[src/rtl/seg_digit_scanner.sv]
// seg_digit_scanner
//   Purpose : converts a binary value to BCD with a sequential double-dabble
//             FSM and time-multiplexes the digits onto a nibble bus that feeds
//             a registered 7-segment decoder.
//   Latency : i_Load edge to committed display data is DATA_WIDTH+1 clocks;
//             o_Binary_Num is registered (1 clk), o_Digit_Sel lags it by 1 clk.
//   Backpressure: none; i_Load is dropped while o_Busy is high (no queueing).
// Ports
//   i_Clk        system clock, rising edge
//   i_Rst_L      asynchronous active-low reset
//   i_Value      unsigned value to display
//   i_Load       1-cycle strobe, samples i_Value and starts a conversion
//   o_Busy       conversion in progress
//   o_Overflow   last committed value does not fit in NUM_DIGITS digits
//   o_Binary_Num BCD digit or 4'hF (blank) for the decoder
//   o_Digit_Sel  one-hot active-high digit enable, aligned to decoder output
module seg_digit_scanner #(
  parameter int DATA_WIDTH    = 8,
  parameter int NUM_DIGITS    = 3,
  parameter int SCAN_DIV      = 25000,
  parameter int BLANK_LEADING = 1
) (
  input  logic                  i_Clk,
  input  logic                  i_Rst_L,
  input  logic [DATA_WIDTH-1:0] i_Value,
  input  logic                  i_Load,
  output logic                  o_Busy,
  output logic                  o_Overflow,
  output logic [3:0]            o_Binary_Num,
  output logic [NUM_DIGITS-1:0] o_Digit_Sel
);

  // Enough BCD digits for any DATA_WIDTH-bit value plus one spare, and never
  // fewer than the displayed digits so the display slice always exists.
  localparam int BCD_MIN  = (DATA_WIDTH * 301) / 1000 + 2;
  localparam int BCD_DIGS = (BCD_MIN > NUM_DIGITS) ? BCD_MIN : NUM_DIGITS;
  localparam int BCD_W    = 4 * BCD_DIGS;
  localparam int PS_W     = $clog2(SCAN_DIV);
  localparam int IDX_W    = (NUM_DIGITS > 1) ? $clog2(NUM_DIGITS) : 1;
  localparam int CNT_W    = $clog2(DATA_WIDTH + 1);

  typedef enum logic [1:0] {
    IDLE    = 2'd0,
    CONVERT = 2'd1,
    COMMIT  = 2'd2
  } state_t;

  state_t                   state_q;
  logic [DATA_WIDTH-1:0]    val_q;
  logic [BCD_W-1:0]         bcd_q;
  logic [BCD_W-1:0]         bcd_d;
  logic [CNT_W-1:0]         cnt_q;
  logic [4*NUM_DIGITS-1:0]  disp_q;
  logic [4*NUM_DIGITS-1:0]  disp_d;
  logic                     ovf_d;
  logic [PS_W-1:0]          ps_q;
  logic [IDX_W-1:0]         idx_q;
  logic [IDX_W-1:0]         idx_dly_q;
  logic [3:0]               cur_dig;
  logic [NUM_DIGITS-1:0]    sel_d;

  // One double-dabble step: add 3 to every nibble >= 5, then shift in the
  // next value bit. The scratch has a spare digit, so the shift never loses data.
  always_comb begin
    logic [BCD_W-1:0] adj;
    adj = bcd_q;
    for (int i = 0; i < BCD_DIGS; i++) begin
      if (bcd_q[4*i +: 4] >= 4'd5) begin
        adj[4*i +: 4] = bcd_q[4*i +: 4] + 4'd3;
      end
    end
    bcd_d = (adj << 1) | BCD_W'(val_q[DATA_WIDTH-1]);
  end

  // Display image built from the finished scratch: overflow blanks every
  // digit; otherwise leading zeros above the top nonzero digit are blanked.
  always_comb begin
    logic lead;
    ovf_d  = 1'b0;
    lead   = 1'b1;
    for (int i = NUM_DIGITS; i < BCD_DIGS; i++) begin
      if (bcd_q[4*i +: 4] != 4'd0) ovf_d = 1'b1;
    end
    disp_d = bcd_q[4*NUM_DIGITS-1:0];
    if (ovf_d) begin
      disp_d = '1;
    end else if (BLANK_LEADING != 0) begin
      for (int i = NUM_DIGITS - 1; i >= 1; i--) begin
        if (bcd_q[4*i +: 4] != 4'd0) lead = 1'b0;
        else if (lead)               disp_d[4*i +: 4] = 4'hF;
      end
    end
  end

  always_ff @(posedge i_Clk or negedge i_Rst_L) begin
    if (!i_Rst_L) begin
      state_q    <= IDLE;
      val_q      <= '0;
      bcd_q      <= '0;
      cnt_q      <= '0;
      disp_q     <= '1;
      o_Busy     <= 1'b0;
      o_Overflow <= 1'b0;
    end else begin
      case (state_q)
        IDLE: begin
          if (i_Load) begin
            val_q   <= i_Value;
            bcd_q   <= '0;
            cnt_q   <= '0;
            o_Busy  <= 1'b1;
            state_q <= CONVERT;
          end
        end
        CONVERT: begin
          bcd_q <= bcd_d;
          val_q <= val_q << 1;
          cnt_q <= cnt_q + CNT_W'(1);
          if (cnt_q == CNT_W'(DATA_WIDTH - 1)) state_q <= COMMIT;
        end
        COMMIT: begin
          disp_q     <= disp_d;
          o_Overflow <= ovf_d;
          o_Busy     <= 1'b0;
          state_q    <= IDLE;
        end
        default: state_q <= IDLE;
      endcase
    end
  end

  // Digit mux and one-hot enable for the delayed index.
  always_comb begin
    cur_dig = 4'hF;
    sel_d   = '0;
    for (int i = 0; i < NUM_DIGITS; i++) begin
      if (idx_q == IDX_W'(i))     cur_dig  = disp_q[4*i +: 4];
      if (idx_dly_q == IDX_W'(i)) sel_d[i] = 1'b1;
    end
  end

  // Scan runs free of the FSM; the enable trails the nibble by one clock so
  // it lines up with the decoder's registered segments.
  always_ff @(posedge i_Clk or negedge i_Rst_L) begin
    if (!i_Rst_L) begin
      ps_q         <= '0;
      idx_q        <= '0;
      idx_dly_q    <= '0;
      o_Binary_Num <= 4'hF;
      o_Digit_Sel  <= '0;
    end else begin
      if (ps_q == PS_W'(SCAN_DIV - 1)) begin
        ps_q  <= '0;
        idx_q <= (idx_q == IDX_W'(NUM_DIGITS - 1)) ? '0 : idx_q + IDX_W'(1);
      end else begin
        ps_q <= ps_q + PS_W'(1);
      end
      idx_dly_q    <= idx_q;
      o_Binary_Num <= cur_dig;
      o_Digit_Sel  <= sel_d;
    end
  end

endmodule

[config.mk]
export PLATFORM = ihp-sg13g2
export DESIGN_NAME = seg_digit_scanner
export DESIGN_NICKNAME = d
export VERILOG_FILES = /design/src/rtl/seg_digit_scanner.sv
export SDC_FILE = /design/constraint.sdc
export NUM_CORES = 1
export LEC_CHECK = 0
export BUFFER_PORTS_ARGS = -buffer_cell sg13g2_buf_2
export CAP_MARGIN = 5
export CORE_ASPECT_RATIO = 0.5
export CORE_MARGIN = 22
export CORE_UTILIZATION = 23
export CTS_CLUSTER_SIZE = 6
export DETAILED_ROUTE_END_ITERATION = 10
export GPL_TIMING_DRIVEN = 0
export PLACE_DENSITY = 0.43
export SETUP_SLACK_MARGIN = 0.15
export SLEW_MARGIN = 20
export SYNTH_ARGS = -nofsm -noshare
export SYNTH_HDL_FRONTEND = slang
export SYNTH_SLANG_ARGS = --single-unit
[constraint.sdc]
create_clock -name i_Clk -period 2.1 [get_ports i_Clk]
set_clock_uncertainty 0.2 [all_clocks]
set_input_delay 0.21 -clock i_Clk [delete_from_list [all_inputs] [get_ports i_Clk]]
set_output_delay 0.21 -clock i_Clk [all_outputs]
set_load 0.02 [all_outputs]
======== Yosys cells after proc, flatten, opt, wreduce, memory -nomap -nowiden ========
Cells that the tools add are included.
word-level totals
  bits in registers ....................... 70
cells by class
  $add $sub $neg .......................... 7
  order comparisons ....................... 4
  eq/ne operators ......................... 10
  multiplexer cells ....................... 31
  bitwise gates (word level) .............. 1
  reduce and logical (&&, ||, !) cells .... 11
operator list
  kind                     count
  $mux W4                  11
  $pmux W16 S2             1
  $ge A4 B3 Y1 const B     4
  $mux W16                 1
  $mux W8                  2
  $or A16 B1 Y16           1
  $pmux W8 S2              1
  $add A15 B1 Y15 const B  1
  $eq A15 B15 Y1 const B   1
  $mux W15                 1
  $add A4 B2 Y4 const B    3
  $reduce_bool A4 Y1       3
  $pmux W4 S2              1
  $mux W1                  7
  $eq A2 B1 Y1 const B     3
  $eq A2 B2 Y1 const B     3
  $logic_not A2 Y1         3
  $mux W2                  3
  $reduce_and A2 Y1        3
  $add A4 B1 Y4 const B    1
  $eq A4 B3 Y1 const B     1
  $ne A2 B2 Y1 const B     2
  $pmux W2 S2              1
  $reduce_bool A2 Y1       2
  4 further kinds          4

======== Logic depth before layout (Yosys ltp) ========
Gate-level depths: netlist (run 1).
  depth in word-level cells ............... 6
  mapped depth ............................ 6

======== Worst setup path after synthesis (run 1) ========
Ideal clock, no wire load.
  path type ............................... register to register
  start point ............................. register ps_q[4]
  end point ............................... register idx_q[0]
  setup time .............................. 122 ps
  arrival time ............................ 930 ps
  setup slack ............................. 848 ps
  cell stages (with the launch flop) ...... 5
  path buffers ............................ 0
  clock period less this slack ............ 1252 ps
  cell sequence ........................... dfrbpq_1 > nor4_1 > nand3b_1 > nor4_2 > mux2_1
between the ends
  cells in the longest elaborated chain, start to end .. 1
ends and longest elaborated chain
  item                      line  text
  start: declaration        56    logic [PS_W-1:0] ps_q;
  start signal: assignment  156   ps_q <= ps_q + PS_W'(1);
  $eq A15 B15 Y1            152   if (ps_q == PS_W'(SCAN_DIV - 1)) begin
  end signal: assignment    154   idx_q <= (idx_q == IDX_W'(NUM_DIGITS - 1)) ? '0 : idx_q + IDX_W'(1);
  end: declaration          57    logic [IDX_W-1:0] idx_q;
No other way between the ends.
A chain may end at the register's enable or synchronous reset.

======== Worst setup path after layout (run 1) ========
  start point ............................. register state_q[1]
  end point ............................... register bcd_q[1]
between the ends
  cells in the longest elaborated chain, start to end .. 3
ends and longest elaborated chain
  item                                                          line  text
  start: declaration                                            48    state_t state_q;
  start signal: assignment                                      97    state_q <= IDLE;
  start signal: assignment                                      112   state_q <= CONVERT;
  start signal: assignment                                      119   if (cnt_q == CNT_W'(DATA_WIDTH - 1)) state_q <= COMMIT;
  $eq A2 B1 Y1 or $logic_not A2 Y1 (tied branches)              105   case (state_q)
  $reduce_bool A2 Y1 (no line) or $ne A2 B2 Y1 (tied branches)  --
  $reduce_and A2 Y1 (no line)                                   --
  end signal: assignment                                        99    bcd_q <= '0;
  end signal: assignment                                        109   bcd_q <= '0;
  end signal: assignment                                        116   bcd_q <= bcd_d;
  end: declaration                                              50    logic [BCD_W-1:0] bcd_q;
Several ways; a longest one is shown, not always the timed one.

==> results of run 1 <==
-- cell type report --
type                       instances  share of cell area [%]
clock inverter                    10                  0.7746
inverter                          17                   1.317
buffer                            11                   1.136
clock buffer                      17                   10.66
sequential                        70                   48.80
timing repair buffer              51                   6.920
multi-input combinational        229                   30.39
-- worst max-delay path by stage --
stage | startpoint | endpoint | slack, ns | cells past startpoint
after floorplan | ps_q[4]$_DFF_PN0_ | idx_q[0]$_DFFE_PN0P_ | 0.85 | 4
after global placement | i_Rst_L | o_Overflow$_DFFE_PN0P_ | 0.49 | 1
after detailed placement | state_q[1]$_DFFE_PN0P_ | bcd_q[1]$_DFFE_PN0P_ | 0.43 | 7
after CTS | state_q[1]$_DFFE_PN0P_ | bcd_q[1]$_DFFE_PN0P_ | 0.42 | 7
after global routing | state_q[1]$_DFFE_PN0P_ | bcd_q[10]$_DFFE_PN0P_ | 0.29 | 7
final | state_q[1]$_DFFE_PN0P_ | bcd_q[1]$_DFFE_PN0P_ | 0.46 | 7
-- what timing repair did --
item | in CTS | in global routing
hold endpoints to repair | 9 | 0
hold buffers | 9 | 0
endpoints found under the setup margin | 0 | 0
-- cells in the final DEF, fill, tap and decap left out, drive strengths merged --
cell         Yosys  layout
nor2b           11      11
nand4            3       3
nand3           11      11
dlygate4sd3      0       9
a21oi           19      19
inv             17      27
nand2b           9       9
and2             9       9
buf             11      70
xnor2           12      12
nand3b           2       2
a22oi            8       8
xor2             4       4
dfrbpq          70      70
mux2             3       3
a21o             1       1
and4             1       1
nand2           44      44
o21ai           48      48
or2              3       3
nor3            12      12
nor4             6       6
nor2            23      23
-- power by group through the flow --
stage / logic, mW / registers, mW / clock network, mW
final: 0.826 / 2.47 / 1.63
after global routing: 0.959 / 2.50 / 1.70
after CTS: 0.846 / 2.47 / 1.66
after detailed placement: 0.831 / 2.48 / 0
after global placement: 0.781 / 2.49 / 0
after floorplan: 0.559 / 2.44 / 0
-- cells by family after synthesis --
logic type             synth area share [%]
flip-flops                            59.78
AND/OR/NAND/NOR                       19.89
XOR/XNOR                              4.048
AO/OA/AOI/OAI                         12.33
multiplexers                         0.9488
buffers and inverters                 3.005
-- flip-flops by register name, summed over array words and instances (netlist names) --
name and cells:
state_q 2, o_Overflow 1, cnt_q 4, o_Binary_Num 4
idx_dly_q 2, bcd_q 16, o_Digit_Sel 3, o_Busy 1
val_q 8, disp_q 12, idx_q 2, ps_q 15
-- layer usage --
metal | track usage (%) | vias up | share of wire (%)
Metal2 | 8.714 | 1106 | 56
Metal4 | 0 | 0 | 0.48
Metal1 | - | 1317 | -
Metal5 | 0 | - | 0
Metal3 | 5.397 | 19 | 43
-- through the flow --
| step | cells | instance area [um2] | worst slack, ns | hold slack, ns |
|---|---|---|---|---|
| floorplan | 327 | 5737 | 0.8481 | 0.008119 |
| global placement | 346 | 5910 | 0.4911 | 0.02627 |
| detailed placement | 369 | 6076 | 0.4336 | 0.005215 |
| CTS | 405 | 7027 | 0.4152 | 0.01049 |
| global route | 405 | 7027 | 0.2880 | 0.01822 |
| finish | 405 | 7027 | 0.4598 | 0.008771 |
==> impl_metrics.ini, run 1 <==
[run_status]
run_status = complete, but fails checks
violations_in_the_final_reports = fanout limit

[die]
io_pins = 20
fp-row-count = 29
fp.dieArea_um2 = 41620
core-area_um2 = 24470
well_tap_count = 0
die_h_um = 155.7
chipWidth_um = 267.4
initial_core_util_pct = 23.45

[setup_path]
timing.reg2reg.setup_slack_ns = 0.46
critical_path.max_fanout = 8
critical-path-max-stage-delay_ns = 0.22
cp_slowest_cell = sg13g2_buf_1
crit_buf_inv = 5
path_delay_family = buffers and inverters
critical_path_required_ns = 2.06
crit_path_end_kind = register
rr_worst_depth = 7
crit_path_cell_trace = buf_1, nand2b_1, buf_1, buf_1, buf_1, buf_1, o21ai_1
crit_path_frequent_cell = sg13g2_buf_1
timing.setup.critical_path_class = register to register
setup.worst_path.start_class = register
worst_r2r_startpoint = state_q[1]$_DFFE_PN0P_
rr_endpoint = bcd_q[1]$_DFFE_PN0P_
arrival_ns = 1.60

[timing]
finalSetupViolCount = 0
drv_fanout = 1
final_worst_path_cycle_share_pct = 78.11
maximum_clock_frequency_ghz = 0.6097
slew_headroom_pct = 84.84
final_period_minus_worst_setup_slack_ns = 1.640
finalHoldViolations = 0
slew_viol_final = 0
tightestPinTransition_ns = 0.3801
rsz0062_at_grt = false
fin_setup_tns_ns = 0

[min_path]
min_to = idx_dly_q[1]$_DFF_PN0_
hp_class = register to register
worst_hold_path.num_cells = 0
timing.hold.worst.start = idx_q[1]$_DFFE_PN0P_

[placement]
count_of_port_buffers_added_during_placement = 19
detailedPlacementHpwl_mm = 7.295
place.gp.congestion = 0.4649

[power_and_ir_drop]
combPwrFrac_pct = 16.8
power.density_cell_area_nw_per_um2 = 699.8
leakage_nw = 1125
power_switching_mw = 1.140
internal_pwr_total_mw = 3.776
switching_share_pct = 23.18
vdd.ir_drop.worst_mv = 5.179
design_power_total_mw = 4.918
seq_power_share_pct = 50.1
clock_power_share_pct = 33.1

[clock_tree]
cts_setup_buffers = 0
cts.root.buffer_cell = sg13g2_buf_8
cts_max_path_buffers = 2
cts_htree_levels = 4
insertion_delay_ns = 0.29
number_of_clock_sinks = 70
clk_pin_slew_ns = 0.03
cts-buffers-inserted = 17
clock_tree_from_tritoncts = done
postCtsResizedCells = 0

[job]
max_cap_viol_count = 0

[layout]
postLayoutCoreUtil_pct = 28.72
area_of_the_multi_input_gates_um2 = 2136
diodes_inserted = 0
seq_area_um2 = 3429
fillers = 1655
share_of_layout_cells_above_drive_strength_1_pct = 9.383
layout-area-overhead-vs-synth_pct = 22.49
nets = 408

[synth]
synth.lib_cells_used.distinct = 24
synthMostInstantiatedCell = sg13g2_dfrbpq_1
yosys_warnings = 1
post_synth_most_frequent_cells = 70 x sg13g2_dfrbpq_1, 48 x sg13g2_o21ai_1, 44 x sg13g2_nand2_1
syn_inst = 327
mean_instance_size_in_the_synthesized_netlist_um2 = 17.54
synth.net_count = 338
synth_largest_area_cell = sg13g2_dfrbpq_1
synth-seq-cells = 70
dominantRegCellSynth = sg13g2_dfrbpq_1
netlist_top_cells_area = sg13g2_dfrbpq_1 60%, sg13g2_o21ai_1 7.6%, sg13g2_nand2_1 5.6%
synth_top_area_share_pct = 59.78
yosysSeqAreaShare_pct = 59.78
synth.cell_area_um2 = 5737

[drt]
drtIter0Drc = 147
drt_first_pass_iters = 4
wl_per_cell_um = 25.05
metal4RoutedLength_um = 49
wl_metal2_mm = 5.685
wl_metal3_mm = 4.409
detailroute.via_count = 2442
detail_route.vias_per_cell = 6.030
detail-route-antenna-nets = 0
postRouteWirelength_mm = 10.14
drc = 0

[global_route]
track_usage_pct = 3.423
grt_pass1_wl_mm = 16.37
grt_antenna_before_repair = 0
globalRoute.totalOverflow = 0
pin_count_of_the_biggest_net_entering_global_routing = 17
first_global_vias = 2607
(Power assumes the default switching activity.)
==> run 2: changes to the inputs <==
--- a/config.mk
+++ b/config.mk
@@ -13,7 +13,7 @@
 export CTS_CLUSTER_SIZE = 6
 export DETAILED_ROUTE_END_ITERATION = 10
 export GPL_TIMING_DRIVEN = 0
-export PLACE_DENSITY = 0.43
+export PLACE_DENSITY = 0.44
 export SETUP_SLACK_MARGIN = 0.15
 export SLEW_MARGIN = 20
 export SYNTH_ARGS = -nofsm -noshare
==> constraint.sdc (replaced) <==
create_clock -name i_Clk -period 1.45 [get_ports i_Clk]
set_clock_uncertainty 0.2 [all_clocks]
set_input_delay 0.145 -clock i_Clk [delete_from_list [all_inputs] [get_ports i_Clk]]
set_output_delay 0.145 -clock i_Clk [all_outputs]
set_load 0.02 [all_outputs]
==> run 2 against run 1 <==
  * The flow still finishes with violations (fanout limit)
  * Non-clock buffer count is 18 higher
  * Hold slack worse by 0.0053 ns
  * Final cell count is 4.4% higher
  * Flip-flop and latch count stayed put
  * Critical path depth is 1 lower
  * Worst setup slack worse by 0.26 ns
  * Power is 48% higher
  * Die area stayed put
  * Largest cell class unchanged
==> impl_metrics.ini, run 2 (synthesis gave the netlist of run 1 again) <==
[placement]
place.gp.congestion = 0.4610
detailedPlacementHpwl_mm = 7.051
count_of_port_buffers_added_during_placement = 19
dp.cells = 370

[clock_tree]
cts.root.buffer_cell = sg13g2_buf_8
cts-buffers-inserted = 17
number_of_clock_sinks = 70
clock_tree_from_tritoncts = done
clk_pin_slew_ns = 0.03
cts_htree_levels = 4
insertion_delay_ns = 0.29
cts_max_path_buffers = 2

[global_route]
first_global_vias = 2618
global_route.peak_usage_layer = Metal2
grt_pass1_wl_mm = 16.54
pin_count_of_the_biggest_net_entering_global_routing = 17
global_route.usage.metal3_pct = 5.631
globalRoute.totalOverflow = 0
grt_use_metal2_pct = 8.692
globalRoutemetal4Util_pct = 0.1072
track_usage_pct = 3.509
grt_antenna_before_repair = 0

[power_and_ir_drop]
power_switching_mw = 1.677
power.density_cell_area_nw_per_um2 = 990.5
combPwrFrac_pct = 18.5
vdd.ir_drop.worst_mv = 14.38
switching_share_pct = 22.98
leakage_nw = 1111
design_power_total_mw = 7.298
internal_pwr_total_mw = 5.620
seq_power_share_pct = 49.1
clock_power_share_pct = 32.4

[layout]
share_of_layout_cells_above_drive_strength_1_pct = 16.78
largest_register_ff_count = 16
mostFrequentLayoutCells = 66 x sg13g2_dfrbpq_1, 48 x sg13g2_o21ai_1, 44 x sg13g2_nand2_1
layout-area-overhead-vs-synth_pct = 28.43
registers.top_by_ff_count = bcd_q
final_common_cell = sg13g2_dfrbpq_1
area_of_the_multi_input_gates_um2 = 2194
fillers = 1642
nets = 426
seq_area_um2 = 3436
reg_top3 = bcd_q: 16 flops, ps_q: 15 flops, disp_q: 12 flops
finish.cell_count_without_fillers = 423
diodes_inserted = 0

[setup_path]
crit_path_frequent_cell = sg13g2_nor4_2
critical-path-max-stage-delay_ns = 0.19
worst_r2r_startpoint = ps_q[3]$_DFF_PN0_
setup.worst_path.start_class = register
path_delay_family = simple AND/OR/NAND/NOR gates
timing.reg2reg.setup_slack_ns = 0.20
crit_path_cell_trace = nor4_2, nand3b_1, buf_1, nor4_2, buf_2, nor2_2
arrival_ns = 1.22
cp_slowest_cell = sg13g2_dfrbpq_2
crit_path_end_kind = register
critical_path.startpoint = ps_q[3]$_DFF_PN0_
rr_endpoint = ps_q[5]$_DFF_PN0_
rr_worst_depth = 6
timing.setup.critical_path_class = register to register
crit_buf_inv = 2
critical_path.max_fanout = 4
critical_path_required_ns = 1.42

[die]
chipWidth_um = 267.4
well_tap_count = 0
fp.dieArea_um2 = 41620
fp-row-count = 29
die_h_um = 155.7
initial_core_util_pct = 23.45
core-area_um2 = 24470
io_pins = 20

[drt]
detail_route.vias_per_cell = 5.813
detailroute.via_count = 2459
drt_first_pass_iters = 4
postRouteWirelength_mm = 10.32
drc = 0
drtIter0Drc = 150
wl_per_cell_um = 24.39
detail-route-antenna-nets = 0

[timing]
final_period_minus_worst_setup_slack_ns = 1.246
rsz0062_at_grt = true
slew_viol_final = 0
final_worst_path_cycle_share_pct = 85.95
finalSetupViolCount = 0
finalHoldViolations = 0
drv_fanout = 1
slew_headroom_pct = 90.33
tightestPinTransition_ns = 0.2424
maximum_clock_frequency_ghz = 0.8024

[run_status]
violations_in_the_final_reports = fanout limit
run_status = complete, but fails checks

[job]
max_cap_viol_count = 0

[min_path]
hp_class = primary input to asynchronous set/reset pin
## run 2: changes by cell type in the layout (fill, tap and decap cells not counted), moves of 2 or more
cell / before / now
sg13g2_buf_1: 34 / 32
sg13g2_buf_2: 19 / 28
sg13g2_buf_4: 0 / 5
sg13g2_buf_8: 1 / 6
sg13g2_dfrbpq_1: 70 / 66
sg13g2_dfrbpq_2: 0 / 4
sg13g2_nand2b_1: 9 / 7
sg13g2_nand2b_2: 0 / 2
sg13g2_nor2_1: 23 / 20
sg13g2_nor2_2: 0 / 3
sg13g2_nor4_1: 5 / 2
sg13g2_nor4_2: 1 / 4
## run 2: repair_timing
item	4_1_cts	5_1_grt
hold endpoints to repair	10	0
setup buffers	8	8
resized for setup	27	14
hold buffers	10	0
pin swaps	3	9
setup endpoints to repair	49	45
## run 2: power groups by stage
stage               sequential [mW]  clock [mW]  combinational, mW
floorplan                      3.53           0              0.809
global placement               3.60           0               1.12
detailed placement             3.60           0               1.18
CTS                            3.58        2.41               1.32
global route                   3.63        2.49               1.54
finish                         3.58        2.36               1.35
## run 2: cell type report
cell class | count | share of cell area (%)
multi-input cells | 229 | 29.77
plain buffers | 11 | 1.305
clock buffers | 17 | 10.17
inverters | 17 | 1.280
clock inverters | 10 | 0.7387
flip-flops and latches | 70 | 46.64
repair buffers | 69 | 10.10
## run 2: worst register-to-register path, stage delays in order (launching register included)
cell and delay [ns]:
sg13g2_dfrbpq_2 0.19, sg13g2_nor4_2 0.14, sg13g2_nand3b_1 0.12, sg13g2_buf_1 0.09
sg13g2_nor4_2 0.18, sg13g2_buf_2 0.16, sg13g2_nor2_2 0.04
## run 2: worst max-delay path by stage
| stage | slack (ns) | to | cells past startpoint |
|---|---|---|---|
| 2_1_floorplan | 0.20 | idx_q[0]$_DFFE_PN0P_ | 4 |
| 3_3_place_gp | -0.09 | cnt_q[2]$_DFFE_PN0P_ | 1 |
| 3_5_place_dp | -0.17 | bcd_q[8]$_DFFE_PN0P_ | 9 |
| 4_1_cts | 0.14 | bcd_q[2]$_DFFE_PN0P_ | 6 |
| 5_1_grt | 0.11 | ps_q[5]$_DFF_PN0_ | 6 |
| 6_report | 0.20 | ps_q[5]$_DFF_PN0_ | 6 |
## run 2: routing by layer
layer	part of all wire, %	wire length [um]
Metal2	55	5715
Metal5	0.16	16
Metal3	42	4342
Metal4	2.4	245
## run 2: stage by stage
| stage | TNS, ns | hold slack (ns) | cell area, um2 | utilization, % | setup WS (ns) |
|---|---|---|---|---|---|
| after floorplan | 0 | 0.008119 | 5737 | - | 0.1981 |
| after global placement | -4.338 | 0.02646 | 5910 | 24.15 | -0.08980 |
| after detailed placement | -2.913 | 0.002757 | 6084 | 24.86 | -0.1748 |
| after CTS | 0 | 0.01540 | 7225 | 29.53 | 0.1358 |
| after global routing | 0 | 0.01888 | 7368 | 30.11 | 0.1122 |
| final | 0 | 0.003478 | 7368 | 30.11 | 0.2037 |
==> run 3: changes to the inputs <==
--- a/config.mk
+++ b/config.mk
@@ -9,11 +9,11 @@
 export CAP_MARGIN = 5
 export CORE_ASPECT_RATIO = 0.5
 export CORE_MARGIN = 22
-export CORE_UTILIZATION = 23
+export CORE_UTILIZATION = 53
 export CTS_CLUSTER_SIZE = 6
 export DETAILED_ROUTE_END_ITERATION = 10
 export GPL_TIMING_DRIVEN = 0
-export PLACE_DENSITY = 0.44
+export PLACE_DENSITY = 0.82
 export SETUP_SLACK_MARGIN = 0.15
 export SLEW_MARGIN = 20
 export SYNTH_ARGS = -nofsm -noshare
==> run 3 against run 2 <==
  * The flow still finishes with violations (fanout limit)
  * Highest routed layer unchanged
  * Critical endpoint is now idx_q[0]$_DFFE_PN0P_
  * Combinational power is 6% higher
  * Count of clock-buffer cells in the layout did not move
  * Maximum frequency decreased by 6.1%
  * First-iteration DRC count rose by 28%
  * Worst setup slack lost 0.081 ns
  * Die area fell by 46%
  * Critical path type unchanged
  * Clock power about the same
  * Routed wire length rose by 4.3%
  * Sequential power hardly changed
  * Hold slack improved by 0.0033 ns
  * Flip-flop and latch count stayed put
==> impl_metrics.ini, run 3 (synthesis gave the netlist of run 1 again) <==
[drt]
drtIter0Drc = 192
detail-route-antenna-nets = 0
wl_per_cell_um = 25.81
drt_first_pass_iters = 4
drc = 0
topRoutingLayerUsed = Metal5
wl_metal2_mm = 5.869
wl_metal3_mm = 4.289
detailroute.via_count = 2730
metal4RoutedLength_um = 576
detail_route.vias_per_cell = 6.547
postRouteWirelength_mm = 10.76

[placement]
postPlaceCellArea_um2 = 6084
detailedPlacementHpwl_mm = 6.741
place.gp.congestion = 0.4831
count_of_port_buffers_added_during_placement = 19

[power_and_ir_drop]
design_power_total_mw = 7.384
vdd.ir_drop.worst_mv = 7.904
leakage_nw = 271.6
power.density_cell_area_nw_per_um2 = 1008

[global_route]
grt_antenna_before_repair = 0
track_usage_pct = 6.357
first_global_vias = 2655
grt_pass1_wl_mm = 16.37
globalRoute.totalOverflow = 0
pin_count_of_the_biggest_net_entering_global_routing = 17

[timing]
drv_fanout = 1
tightestPinTransition_ns = 0.2731
fin_setup_tns_ns = 0
final_worst_path_cycle_share_pct = 91.56
maximum_clock_frequency_ghz = 0.7532
hold_slack_ns = 0.006758
slew_viol_final = 0
finalSetupViolCount = 0
rsz0062_at_grt = true
finalHoldViolations = 0
final_period_minus_worst_setup_slack_ns = 1.328
slew_headroom_pct = 89.11

[clock_tree]
number_of_clock_sinks = 70
clk_pin_slew_ns = 0.03
cts-buffers-inserted = 17
cts_htree_levels = 4
clock_tree_from_tritoncts = done
cts_max_path_buffers = 2
cts.root.buffer_cell = sg13g2_buf_8
insertion_delay_ns = 0.29

[setup_path]
critical_path.max_fanout = 3
timing.setup.critical_path_class = register to register
crit_path_end_kind = register
rr_worst_depth = 5
arrival_ns = 1.30
setup.worst_path.start_class = register
critical_path_required_ns = 1.42

[layout]
layout-area-overhead-vs-synth_pct = 27.74
postLayoutCellArea_um2 = 7328
postLayoutCoreUtil_pct = 69.47
nets = 420
largest_register_ff_count = 16
share_of_layout_cells_above_drive_strength_1_pct = 17.75
final_common_cell = sg13g2_dfrbpq_1
mostFrequentLayoutCells = 66 x sg13g2_dfrbpq_1, 48 x sg13g2_o21ai_1, 44 x sg13g2_nand2_1
diodes_inserted = 0
registers.top_by_ff_count = bcd_q
reg_top3 = bcd_q: 16 flops, ps_q: 15 flops, disp_q: 12 flops

[die]
core-area_um2 = 10550
io_pins = 20
die_h_um = 117.6
well_tap_count = 0
fp-row-count = 19
initial_core_util_pct = 54.39
fp.dieArea_um2 = 22470
chipWidth_um = 191.1

[run_status]
run_status = complete, but fails checks
violations_in_the_final_reports = fanout limit

[job]
max_cap_viol_count = 0

[min_path]
hp_class = register to register
worst_hold_path.num_cells = 0
run 3: worst paths after layout:
check | from | end | slack [ns]
max | ps_q[3]$_DFF_PN0_ | idx_q[0]$_DFFE_PN0P_ | 0.12
min | idx_q[1]$_DFFE_PN0P_ | idx_dly_q[1]$_DFF_PN0_ | 0.007
max reg2reg | ps_q[3]$_DFF_PN0_ | idx_q[0]$_DFFE_PN0P_ | 0.12
min reg2reg | idx_q[1]$_DFFE_PN0P_ | idx_dly_q[1]$_DFF_PN0_ | 0.007
max in group asynchronous | i_Rst_L | bcd_q[15]$_DFFE_PN0P_ | 0.31
min in group asynchronous | i_Rst_L | o_Digit_Sel[0]$_DFF_PN0_ | 0.12
run 3: cell type report:
cell class / count / area, um2
plain buffers: 11 / 125.2
clock buffers: 17 / 749.3
clock inverters: 10 / 54.43
fillers: 424 / 3221
inverters: 17 / 94.35
multi-input cells: 229 / 2194
flip-flops and latches: 70 / 3436
repair buffers: 63 / 675.0
run 3: routing by layer:
metal / track usage [%] / up-vias
Metal2: 16.98 / 1266
Metal4: 0.06036 / 2
Metal1: - / 1342
Metal5: 0 / -
Metal3: 9.321 / 120
run 3: repair_timing:
action	CTS	global route
gates cloned	0	0
hold buffers	9	0
pin swaps	4	10
hold endpoints to repair	9	0
endpoints found under the setup margin	49	43
setup buffers	9	2
resized for setup	22	25
run 3: power by group:
part | total, mW | internal (mW) | switching, mW
Sequential | 3.61 | 3.31 | 0.299
Combinational | 1.43 | 0.653 | 0.780
Clock | 2.34 | 1.67 | 0.675
Total | 7.38 | 5.63 | 1.75
run 3: per-stage QoR:
stage / instances / worst slack, ns
floorplan: 327 / 0.1981
global route: 417 / 0.09422
CTS: 415 / 0.1239
detailed placement: 370 / -0.1183
finish: 417 / 0.1224
global placement: 346 / 0.06549
run 3: worst max-delay path, cell delays in order, from the launching register on:
cell             delay, ns
sg13g2_dfrbpq_2       0.19
sg13g2_nor4_2         0.15
sg13g2_nand3b_1       0.14
sg13g2_buf_2          0.11
sg13g2_nor4_2         0.22
sg13g2_mux2_1         0.21
